===== src/rtl/msa3_pkg.sv =====
// ---------------------------------------------------------------------------
// | msa3_pkg : shared types and cost helpers for the 3-sequence aligner     |
// | Rev 1.0  : initial release                                              |
// ---------------------------------------------------------------------------
`default_nettype none

package msa3_pkg;

  localparam int NSLOT = 7;

  typedef enum logic [2:0] {M = 3'd0, IXY, IYZ, IXZ, IX, IY, IZ} slot_e;
  typedef enum logic [1:0] {AX_X = 2'd0, AX_Y, AX_Z} axis_e;

  function automatic int neg_inf(input int w);
    return -(1 << (w - 1));
  endfunction

  // Extending the gap on the same axis costs 2GE, opening on both pairs costs 2G0.
  function automatic int penalty(input axis_e axis, input slot_e slot, input int g0, input int ge);
    int p_oo;
    int p_oe;
    int p_ee;
    p_oo = 2 * g0;
    p_oe = g0 + ge;
    p_ee = 2 * ge;
    penalty = p_oe;
    case (axis)
      AX_X: begin
        if (slot == M || slot == IYZ) penalty = p_oo;
        else if (slot == IX)          penalty = p_ee;
      end
      AX_Y: begin
        if (slot == M || slot == IXZ) penalty = p_oo;
        else if (slot == IY)          penalty = p_ee;
      end
      default: begin
        if (slot == M || slot == IXY) penalty = p_oo;
        else if (slot == IZ)          penalty = p_ee;
      end
    endcase
  endfunction

endpackage

`default_nettype wire


===== src/rtl/msa3_gap_cell_max7_arg.sv =====
// ---------------------------------------------------------------------------
// | max7_arg : 7-input signed maximum, lowest index wins on ties            |
// | Rev 1.0  : initial release                                              |
// ---------------------------------------------------------------------------
`default_nettype none

module max7_arg
  import msa3_pkg::*;
#(
  parameter int W = 12
) (
  input  logic        [NSLOT-1:0][W-1:0] cand,
  output logic signed [W-1:0]            max_val,
  output logic        [2:0]              arg
);

  // Strict compare keeps the earlier index on equal values.
  always_comb begin
    max_val = $signed(cand[0]);
    arg     = 3'd0;
    for (int i = 1; i < NSLOT; i++) begin
      if ($signed(cand[i]) > max_val) begin
        max_val = $signed(cand[i]);
        arg     = 3'(i);
      end
    end
  end

endmodule

`default_nettype wire


===== src/rtl/msa3_gap_cell.sv =====
// ---------------------------------------------------------------------------
// | msa3_gap_cell : pipelined Ix/Iy/Iz gap-state cell with traceback        |
// | Rev 1.0       : initial release                                         |
// ---------------------------------------------------------------------------
`default_nettype none

module msa3_gap_cell
  import msa3_pkg::*;
#(
  parameter int W  = 12,
  parameter int G0 = 2,
  parameter int GE = 1
) (
  input  logic                 clk,
  input  logic                 rst_n,
  input  logic                 in_valid,
  output logic                 in_ready,
  input  logic [NSLOT*W-1:0]   nb_x,
  input  logic [NSLOT*W-1:0]   nb_y,
  input  logic [NSLOT*W-1:0]   nb_z,
  output logic                 out_valid,
  input  logic                 out_ready,
  output logic signed [W-1:0]  ix_out,
  output logic signed [W-1:0]  iy_out,
  output logic signed [W-1:0]  iz_out,
  output logic [2:0]           tb_x,
  output logic [2:0]           tb_y,
  output logic [2:0]           tb_z
);

  localparam logic signed [W+1:0] c_neg_ext = (W+2)'(neg_inf(W));
  localparam logic        [W-1:0] c_neg_w   = W'(neg_inf(W));

  logic [2:0][NSLOT*W-1:0]      w_bus;
  logic [2:0][NSLOT-1:0][W-1:0] w_cand;
  logic [2:0][NSLOT-1:0][W-1:0] r_cand;
  logic [2:0][W-1:0]            w_max;
  logic [2:0][2:0]              w_arg;
  logic [2:0][W-1:0]            r_score;
  logic [2:0][2:0]              r_ptr;
  logic                         r_s1_valid;
  logic                         r_s2_valid;
  logic                         w_s2_ready;
  logic                         w_in_fire;

  assign w_bus = {nb_z, nb_y, nb_x};

  // Clamped subtractors: an input at minus infinity stays there, anything
  // that would fall below it saturates instead of wrapping.
  for (genvar a = 0; a < 3; a++) begin : g_axis
    for (genvar s = 0; s < NSLOT; s++) begin : g_slot
      localparam logic signed [W+1:0] c_pen =
        (W+2)'(penalty(axis_e'(a), slot_e'(s), G0, GE));
      logic        [W-1:0] w_slot;
      logic signed [W+1:0] w_ext;
      logic signed [W+1:0] w_diff;
      assign w_slot = w_bus[a][s*W +: W];
      assign w_ext  = {{2{w_slot[W-1]}}, w_slot};
      assign w_diff = w_ext - c_pen;
      assign w_cand[a][s] = (w_slot == c_neg_w || w_diff < c_neg_ext) ? c_neg_w : w_diff[W-1:0];
    end
  end

  assign w_s2_ready = !r_s2_valid || out_ready;
  assign in_ready   = !r_s1_valid || w_s2_ready;
  assign w_in_fire  = in_valid && in_ready;

  always_ff @(posedge clk or negedge rst_n) begin
    if (!rst_n) begin
      r_s1_valid <= 1'b0;
      r_cand     <= '0;
    end else begin
      if (in_ready)  r_s1_valid <= in_valid;
      if (w_in_fire) r_cand     <= w_cand;
    end
  end

  for (genvar a = 0; a < 3; a++) begin : g_max
    max7_arg #(.W(W)) u_max (
      .cand    (r_cand[a]),
      .max_val (w_max[a]),
      .arg     (w_arg[a])
    );
  end

  always_ff @(posedge clk or negedge rst_n) begin
    if (!rst_n) begin
      r_s2_valid <= 1'b0;
      r_score    <= '0;
      r_ptr      <= '0;
    end else if (w_s2_ready) begin
      r_s2_valid <= r_s1_valid;
      if (r_s1_valid) begin
        r_score <= w_max;
        r_ptr   <= w_arg;
      end
    end
  end

  assign out_valid = r_s2_valid;
  assign ix_out    = r_score[0];
  assign iy_out    = r_score[1];
  assign iz_out    = r_score[2];
  assign tb_x      = r_ptr[0];
  assign tb_y      = r_ptr[1];
  assign tb_z      = r_ptr[2];

endmodule

`default_nettype wire


===== config.mk =====
export PLATFORM = ihp-sg13g2
export DESIGN_NAME = msa3_gap_cell
export DESIGN_NICKNAME = d
export VERILOG_FILES = /design/src/rtl/msa3_pkg.sv /design/src/rtl/msa3_gap_cell_max7_arg.sv /design/src/rtl/msa3_gap_cell.sv
export SDC_FILE = /design/constraint.sdc
export NUM_CORES = 1
export LEC_CHECK = 0
export BUFFER_PORTS_ARGS = -buffer_cell sg13g2_buf_2
export CORE_MARGIN = 20
export CORE_UTILIZATION = 35
export CTS_BUF_LIST = sg13g2_buf_2
export DETAILED_ROUTE_END_ITERATION = 7
export PLACE_DENSITY = 0.59
export SETUP_SLACK_MARGIN = 0.5
export SYNTH_ARGS = -nofsm -noshare
export SYNTH_HDL_FRONTEND = slang
export SYNTH_SLANG_ARGS = --single-unit

===== constraint.sdc =====
create_clock -name clk -period 6.4 [get_ports clk]
set_clock_uncertainty 0.05 [all_clocks]
set_input_delay 0.32 -clock clk [delete_from_list [all_inputs] [get_ports clk]]
set_output_delay 0.32 -clock clk [all_outputs]
set_load 0.01 [all_outputs]

==> results by group, run 1 <==
Outcome
  • Result of the run: finished with violations
  • Failing checks: fanout limit

Clock network
  • TritonCTS clock tree: done
  • Number of buffers inserted during clock tree synthesis: 96
  • Clock slew at the register clock pins of the worst setup and hold paths: 0.06 ns
  • Sinks on the clock net: 299
  • Clock insertion delay at the later pin of the skew report: 0.69 ns
  • Clock root buffer: sg13g2_buf_2
  • Number of H-tree levels: 4
  • CTS Buffer Depth: 3

Logic synthesis
  • Synth top area share: 28.45%
  • Portion of the post-synthesis area used by sequential elements: 28.45%
  • Avg Cell Area, Syn: 12.79 sq um
  • Yosys top cell by area: sg13g2_dfrbpq_1
  • Unique masters post-synth: 45
  • Top post-synthesis cells by area: sg13g2_dfrbpq_1 28%, sg13g2_o21ai_1 8.8%, sg13g2_nand2_1 6.4%, sg13g2_xnor2_1 5.4%, sg13g2_a21oi_1 4.4%
  • Compound-gate portion of the synthesized area: 20.01%
  • Largest family of logic cells by synthesized area: simple AND/OR/NAND/NOR gates
  • Xor and xnor area share after synthesis: 7.161%
  • Warnings, synthesis: 1
  • Combined area of all synthesized cells: 51,490 sq um
  • Share of synthesized cell area in and, or, nand and nor gates: 26.88%
  • Total of flip-flops plus latches after synthesis: 299
  • Mapped Nets: 4,280
  • Multiplexer share of the synthesized area: 4.465%
  • Cells after synthesis: 4,024

Routing
  • Per-cell routed wire length: 27.84 microns
  • Wirelength, routed: 139,400 microns
  • Antenna viol nets, final: 0
  • Detailed-router iteration count before antenna repair: 5
  • Post-detailed-route DRC marker count: 0
  • DR vias: 30,753
  • Post-detailed-route via-to-cell ratio: 6.143
  • Drt first-iter violations: 1,790

GRT
  • Routing usage on Metal2: 23.13%
  • Metal3 Usage GRT: 16.14%
  • Global-route usage over all layers: 9.701%
  • Via count of the first global-routing pass: 30,223
  • Grt peak-use layer: Metal2
  • Routing usage on Metal4: 0.1606%
  • Number of antenna violations at the first check in global routing: 2
  • Global-route wire length before repair: 207,200 microns
  • Maximum number of pins on one net before global-route repair: 17
  • Gr ovfl total: 0

Timing
  • Final setup TNS: 0 ns
  • Number of slew-limit violations in the final report: 0
  • Worst slew margin relative to its limit: 83.56%
  • Number of max-fanout violations in the final report: 1
  • Maximum operating frequency: 162.1 MHz
  • Number of setup violations in the final report: 0
  • Hold Violations, Final: 0
  • Final hold slack: 0.1643 ns
  • Setup repair after global routing missed its margin: yes
  • Actual transition at the worst max-transition pin: 0.4122 ns
  • Final period util: 96.42%
  • Post-layout minimum cycle time: 6.171 ns

Placement
  • DP Cell Count: 4,202
  • Total half-perimeter wirelength after legalization and detailed placement: 107,600 microns
  • Routability Congestion: 0.5414
  • Port-buffer cells: 302

Power and ir drop
  • Leakage power of the design: 5.470 uW
  • Design internal power: 5711 uW
  • Switching pwr: 3476 uW
  • Power density over cell area: 146.5 nW/um^2
  • Post-layout power: 9193 uW
  • Combinational fraction of design power: 55.0%
  • Peak supply drop: 5.155 mV
  • Net Sw Frac: 37.82%
  • Portion of total power attributed to the clock network: 9.6%
  • Proportion of power drawn by flip-flops and latches: 35.5%

Floorplanning
  • I/O Pins: 303
  • Row cnt: 100
  • Die width: 423.5 microns
  • Well-tap cell count: 0
  • Effective utilization at floorplan: 35.56%
  • Die Area: 179,400 sq um
  • Die span in y: 423.5 microns
  • Total core area: 144,800 sq um

Layout
  • Area of the multi-input gates: 30,510 sq um
  • Fraction of layout instances using a drive strength above 1: 13.97%
  • Most used cells in the layout excluding fill and tap cells: 502 x sg13g2_o21ai_1, 488 x sg13g2_buf_2, 488 x sg13g2_buf_1
  • Final non-filler cell total: 5,006
  • Area added between synthesis and finish: 21.91%
  • Most frequent standard cell in the layout excluding fill and tap cells: sg13g2_o21ai_1
  • Post-layout nets: 5,216
  • Final Util: 43.35%
  • Footprint of the flip-flops and latches: 14,700 sq um
  • Filler cells: 9,146

Worst setup path
  • CP most frequent cell: sg13g2_a221oi_1
  • Required @ worst endpoint: 6.84 ns
  • Maximum fanout along the worst path: 8
  • Category of the worst setup path launch point: flop
  • Top delay family on crit path: simple AND/OR/NAND/NOR gates
  • Cell at the slowest stage of the critical path: sg13g2_or4_2
  • Slowest Stage Delay on Critical Path: 0.29 ns
  • Crit path buffers/inverters: 12
  • Crit path capture type: flop
  • Critical path class: reg -> reg
  • Worst path arrival time: 6.61 ns

Min path
  • Type of the tightest min-delay check: in -> reg

Job
  • # Max-Cap Violations: 0
==> cell usage after synthesis, drive strengths merged <==
master	count
xnor2	192
or2	44
and2	64
nor4	54
nor3	127
nand2b	125
mux4	1
and4	15
xor2	62
nand2	457
nand3b	35
and3	16
or4	25
a22oi	94
nand4	61
buf	516
o21ai	502
or3	23
mux2	124
a21oi	256
a221oi	75
nand3	108
inv	237
nor2b	192
a21o	101
dfrbpq	299
nor2	219
==> worst paths after layout <==
| path | start | end | slack (ns) | depth (start not counted) |
|---|---|---|---|---|
| max in group asynchronous | rst_n | r_cand[36]$_DFFE_PN0P_ | 4.34 | 9 |
| hold reg to reg | iz_out[9]$_DFFE_PN0P_ | iz_out[9]$_DFFE_PN0P_ | 0.24 | 2 |
| setup / recovery | r_cand[169]$_DFFE_PN0P_ | iz_out[0]$_DFFE_PN0P_ | 0.23 | 45 |
| min in group asynchronous | rst_n | iz_out[10]$_DFFE_PN0P_ | 0.40 | 3 |
| hold / removal | nb_z[60] | r_cand[228]$_DFFE_PN0P_ | 0.16 | 3 |
| setup reg to reg | r_cand[169]$_DFFE_PN0P_ | iz_out[0]$_DFFE_PN0P_ | 0.23 | 45 |
==> flip-flops by register name, indices dropped and copies added (netlist names) <==
signal	flops
out_valid	1
iy_out	12
r_cand	252
tb_x	3
tb_y	3
ix_out	12
iz_out	12
tb_z	3
r_s1_valid	1
==> tightest hold or removal path, cell delays in order <==
cell and delay (ns):
sg13g2_dlygate4sd3_1 0.35, sg13g2_buf_2 0.10, sg13g2_o21ai_1 0.07
==> area by class of cell <==
type / instances / share of cell area, %
Multi-Input combinational cell: 2972 / 48.60
Timing Repair Buffer: 1354 / 23.99
Sequential cell: 299 / 23.42
Inverter: 237 / 2.096
Clock buffer: 97 / 1.402
Clock inverter: 46 / 0.4828
Antenna cell: 1 / 0.008672
==> power by group through the flow <==
stage               combinational [uW]  sequential (uW)  clock (uW)
finish                            5050             3260         880
global route                      5500             3300         977
CTS                               4690             3260         881
detailed placement                4210             3290           0
global placement                  4170             3290           0
floorplan                         3690             3070           0
==> layer usage <==
layer,part of all wire [%],routed length [microns]
Metal4,4.1,5741
Metal3,45,62620
Metal5,0.18,248
Metal2,51,70740
==> cell families (layout without fill, tap and decap cells) <==
| group | after synthesis | after routing |
|---|---|---|
| compound gates | 1028 | 1028 |
| xor+xnor | 254 | 254 |
| buf+inv | 753 | 1734 |
| flops | 299 | 299 |
| mux | 125 | 125 |
| other cells | 0 | 1 |
| simple gates | 1565 | 1565 |
==> repair_timing <==
action | CTS | global route
pin swaps | 100 | 129
gates resized for setup | 112 | 96
setup buffers | 147 | 77
hold endpoints to repair | 265 | 8
hold buffers | 428 | 8
endpoints found under the setup margin | 42 | 42
==> per-stage QoR <==
stage	setup WS (ns)	cell area, sq um
after detailed placement	-0.03058	51850
after global routing	-0.2114	62760
after global placement	0.08217	51850
final	0.2294	62770
after floorplan	0.6783	51490
after CTS	0.3838	61530
Note: power is estimated with default switching activity, not from simulation.
==> run 2: changes to the inputs <==
--- a/config.mk
+++ b/config.mk
@@ -5,7 +5,7 @@
 export SDC_FILE = /design/constraint.sdc
 export NUM_CORES = 1
 export LEC_CHECK = 0
-export BUFFER_PORTS_ARGS = -buffer_cell sg13g2_buf_2
+export BUFFER_PORTS_ARGS = -buffer_cell sg13g2_buf_1
 export CORE_MARGIN = 20
 export CORE_UTILIZATION = 35
 export CTS_BUF_LIST = sg13g2_buf_2
==> results by group, run 2 (synthesis results as in run 1) <==
Layout
  • Cell area after layout: 62,400 sq um (-0.58%)
  • Footprint of the flip-flops and latches: 14,700 sq um (about the same)
  • Most frequent standard cell in the layout excluding fill and tap cells: sg13g2_buf_1
  • Area of the multi-input gates: 30,580 sq um (+0.24%)
  • Final Util: 43.10% (-0.25 points)
  • Most flop-heavy register: r_cand
  • Max FFs per register: 252 (unchanged)
  • Fraction of layout instances using a drive strength above 1: 8.191% (-5.8 points)
  • Post-layout nets: 5,229 (+0.25%)
  • Area added between synthesis and finish: 21.21%
  • Filler cells: 9,145 (-0.011%)
  • Most used cells in the layout excluding fill and tap cells: 813 x sg13g2_buf_1, 502 x sg13g2_o21ai_1, 451 x sg13g2_nand2_1

Floorplanning
  • Total core area: 144,800 sq um (unchanged)
  • Well-tap cell count: 0 (unchanged)
  • I/O Pins: 303 (unchanged)
  • Row cnt: 100 (unchanged)
  • Die width: 423.5 microns (unchanged)
  • Die span in y: 423.5 microns (unchanged)
  • Effective utilization at floorplan: 35.56% (unchanged)
  • Die Area: 179,400 sq um (unchanged)

GRT
  • Via count of the first global-routing pass: 29,997 (-0.75%)
  • Global-route usage over all layers: 9.641% (-0.060 points)
  • Global-route wire length before repair: 205,700 microns (-0.73%)
  • Number of antenna violations at the first check in global routing: 2 (unchanged)
  • Maximum number of pins on one net before global-route repair: 17 (unchanged)
  • Gr ovfl total: 0 (unchanged)

Routing
  • DR vias: 31,104 (+1.1%)
  • Wirelength, routed: 139,400 microns (about the same)
  • Drt first-iter violations: 1,792 (+0.11%)
  • Post-detailed-route DRC marker count: 0 (unchanged)
  • Detailed-router iteration count before antenna repair: 5 (unchanged)
  • Post-detailed-route via-to-cell ratio: 6.197 (+0.88%)
  • Antenna viol nets, final: 0 (unchanged)
  • Per-cell routed wire length: 27.77 microns (-0.22%)

Clock network
  • Clock root buffer: sg13g2_buf_2
  • Clock insertion delay at the later pin of the skew report: 0.67 ns (-0.02 ns)
  • Clock slew at the register clock pins of the worst setup and hold paths: 0.06 ns (about the same)
  • CTS Buffer Depth: 3 (unchanged)
  • Sinks on the clock net: 299 (unchanged)
  • TritonCTS clock tree: done
  • Number of H-tree levels: 4 (unchanged)
  • Number of buffers inserted during clock tree synthesis: 94 (-2.1%)

Timing
  • Number of setup violations in the final report: 0 (unchanged)
  • Setup repair after global routing missed its margin: yes
  • Worst slew margin relative to its limit: 84.42% (+0.86 points)
  • Final hold slack: 0.1872 ns (+0.02295 ns)
  • Number of slew-limit violations in the final report: 0 (unchanged)
  • Maximum operating frequency: 161.0 MHz (-0.66%)
  • Number of max-fanout violations in the final report: 1 (unchanged)
  • Hold Violations, Final: 0 (unchanged)
  • Actual transition at the worst max-transition pin: 0.3907 ns (-0.02148 ns)
  • Final period util: 97.05% (+0.64 points)
  • Post-layout minimum cycle time: 6.211 ns (+0.04085 ns)

Placement
  • Total half-perimeter wirelength after legalization and detailed placement: 106,900 microns (-0.69%)
  • Routability Congestion: 0.5533 (+2.2%)
  • Port-buffer cells: 302 (unchanged)
  • Area after detailed placement: 51,190 sq um (-1.3%)

Min path
  • Type of the tightest min-delay check: in -> reg

Job
  • # Max-Cap Violations: 0 (unchanged)

Worst setup path
  • Required @ worst endpoint: 6.84 ns (about the same)
  • Crit path capture type: flop
  • Category of the worst setup path launch point: flop
  • CP most frequent cell: sg13g2_buf_2
  • Critical path class: reg -> reg
  • Slowest Stage Delay on Critical Path: 0.29 ns (about the same)
  • Worst path arrival time: 6.65 ns (+0.04 ns)
  • Maximum fanout along the worst path: 7 (-1)
  • Cell at the slowest stage of the critical path: sg13g2_or4_2

Power and ir drop
  • Power density over cell area: 148.1 nW/um^2 (+1.1%)
  • Post-layout power: 9243 uW (+0.54%)
  • Leakage power of the design: 5.489 uW (+0.35%)
  • Peak supply drop: 7.174 mV (+39%)

Outcome
  • Result of the run: finished with violations
  • Failing checks: fanout limit
[run 2: changes by cell type in the layout (fill, tap and decap cells not counted), sizes merged]
cell / before / now
buf: 1015 / 1051
dlygate4sd3: 436 / 415
inv: 283 / 281
[run 2: report_power, final]
group | internal, uW | switching [uW]
sequential | 2950 | 298
combinational | 2460 | 2660
clock | 320 | 541
[run 2: critical path, delay by kind of cell, from the launching register on]
kind	cells	cell delay, ns
AOI/OAI and AO/OA	15	1.74
and+or+nand+nor	12	1.70
buffers and inverters	14	1.56
muxes	3	0.50
xor gates and xnor gates	3	0.31
DFF	1	0.21
[run 2: repair_timing]
action | CTS | global route
hold buffers | 413 | 2
endpoints found under the setup margin | 42 | 42
setup buffers | 171 | 114
gates resized for setup | 127 | 121
hold endpoints to repair | 257 | 2
pin swaps | 125 | 145
[run 2: area by class of cell]
| class | count | share of cell area (%) |
|---|---|---|
| inverters | 237 | 2.111 |
| repair buffers | 1369 | 23.50 |
| clock inverters | 44 | 0.4158 |
| diodes | 1 | 0.008722 |
| multi-input cells | 2972 | 49.00 |
| flip-flops and latches | 299 | 23.55 |
| clock buffers | 97 | 1.410 |
[run 2: path summary, 6_finish.rpt]
| path | from | endpoint | slack (ns) | cells after the start |
|---|---|---|---|---|
| setup / recovery | r_cand[173]$_DFFE_PN0P_ | iz_out[2]$_DFFE_PN0P_ | 0.19 | 47 |
| hold / removal | nb_y[48] | r_cand[132]$_DFFE_PN0P_ | 0.19 | 3 |
| setup reg to reg | r_cand[173]$_DFFE_PN0P_ | iz_out[2]$_DFFE_PN0P_ | 0.19 | 47 |
| hold reg to reg | iz_out[9]$_DFFE_PN0P_ | iz_out[9]$_DFFE_PN0P_ | 0.24 | 2 |
| max in group asynchronous | rst_n | r_cand[44]$_DFFE_PN0P_ | 4.34 | 8 |
| min in group asynchronous | rst_n | iz_out[8]$_DFFE_PN0P_ | 0.39 | 2 |
[run 2: routing by layer]
| metal | wire length [microns] | part of all wire [%] | up-vias | GRT usage [%] |
|---|---|---|---|---|
| Metal1 | - | - | 15681 | - |
| Metal2 | 70050 | 50 | 14336 | 23.18 |
| Metal3 | 62070 | 45 | 1068 | 15.77 |
| Metal4 | 7054 | 5.1 | 19 | 0.2723 |
| Metal5 | 228 | 0.16 | - | 0.03980 |
[run 2: metrics by stage]
| stage | setup WS, ns | setup TNS, ns | cells |
|---|---|---|---|
| global placement | 0.04513 | 0 | 4177 |
| CTS | 0.4223 | 0 | 4902 |
| global route | -0.2625 | -5.286 | 5019 |
| finish | 0.1885 | 0 | 5019 |
| floorplan | 0.6783 | 0 | 4024 |
| detailed placement | -0.09689 | -0.7120 | 4177 |
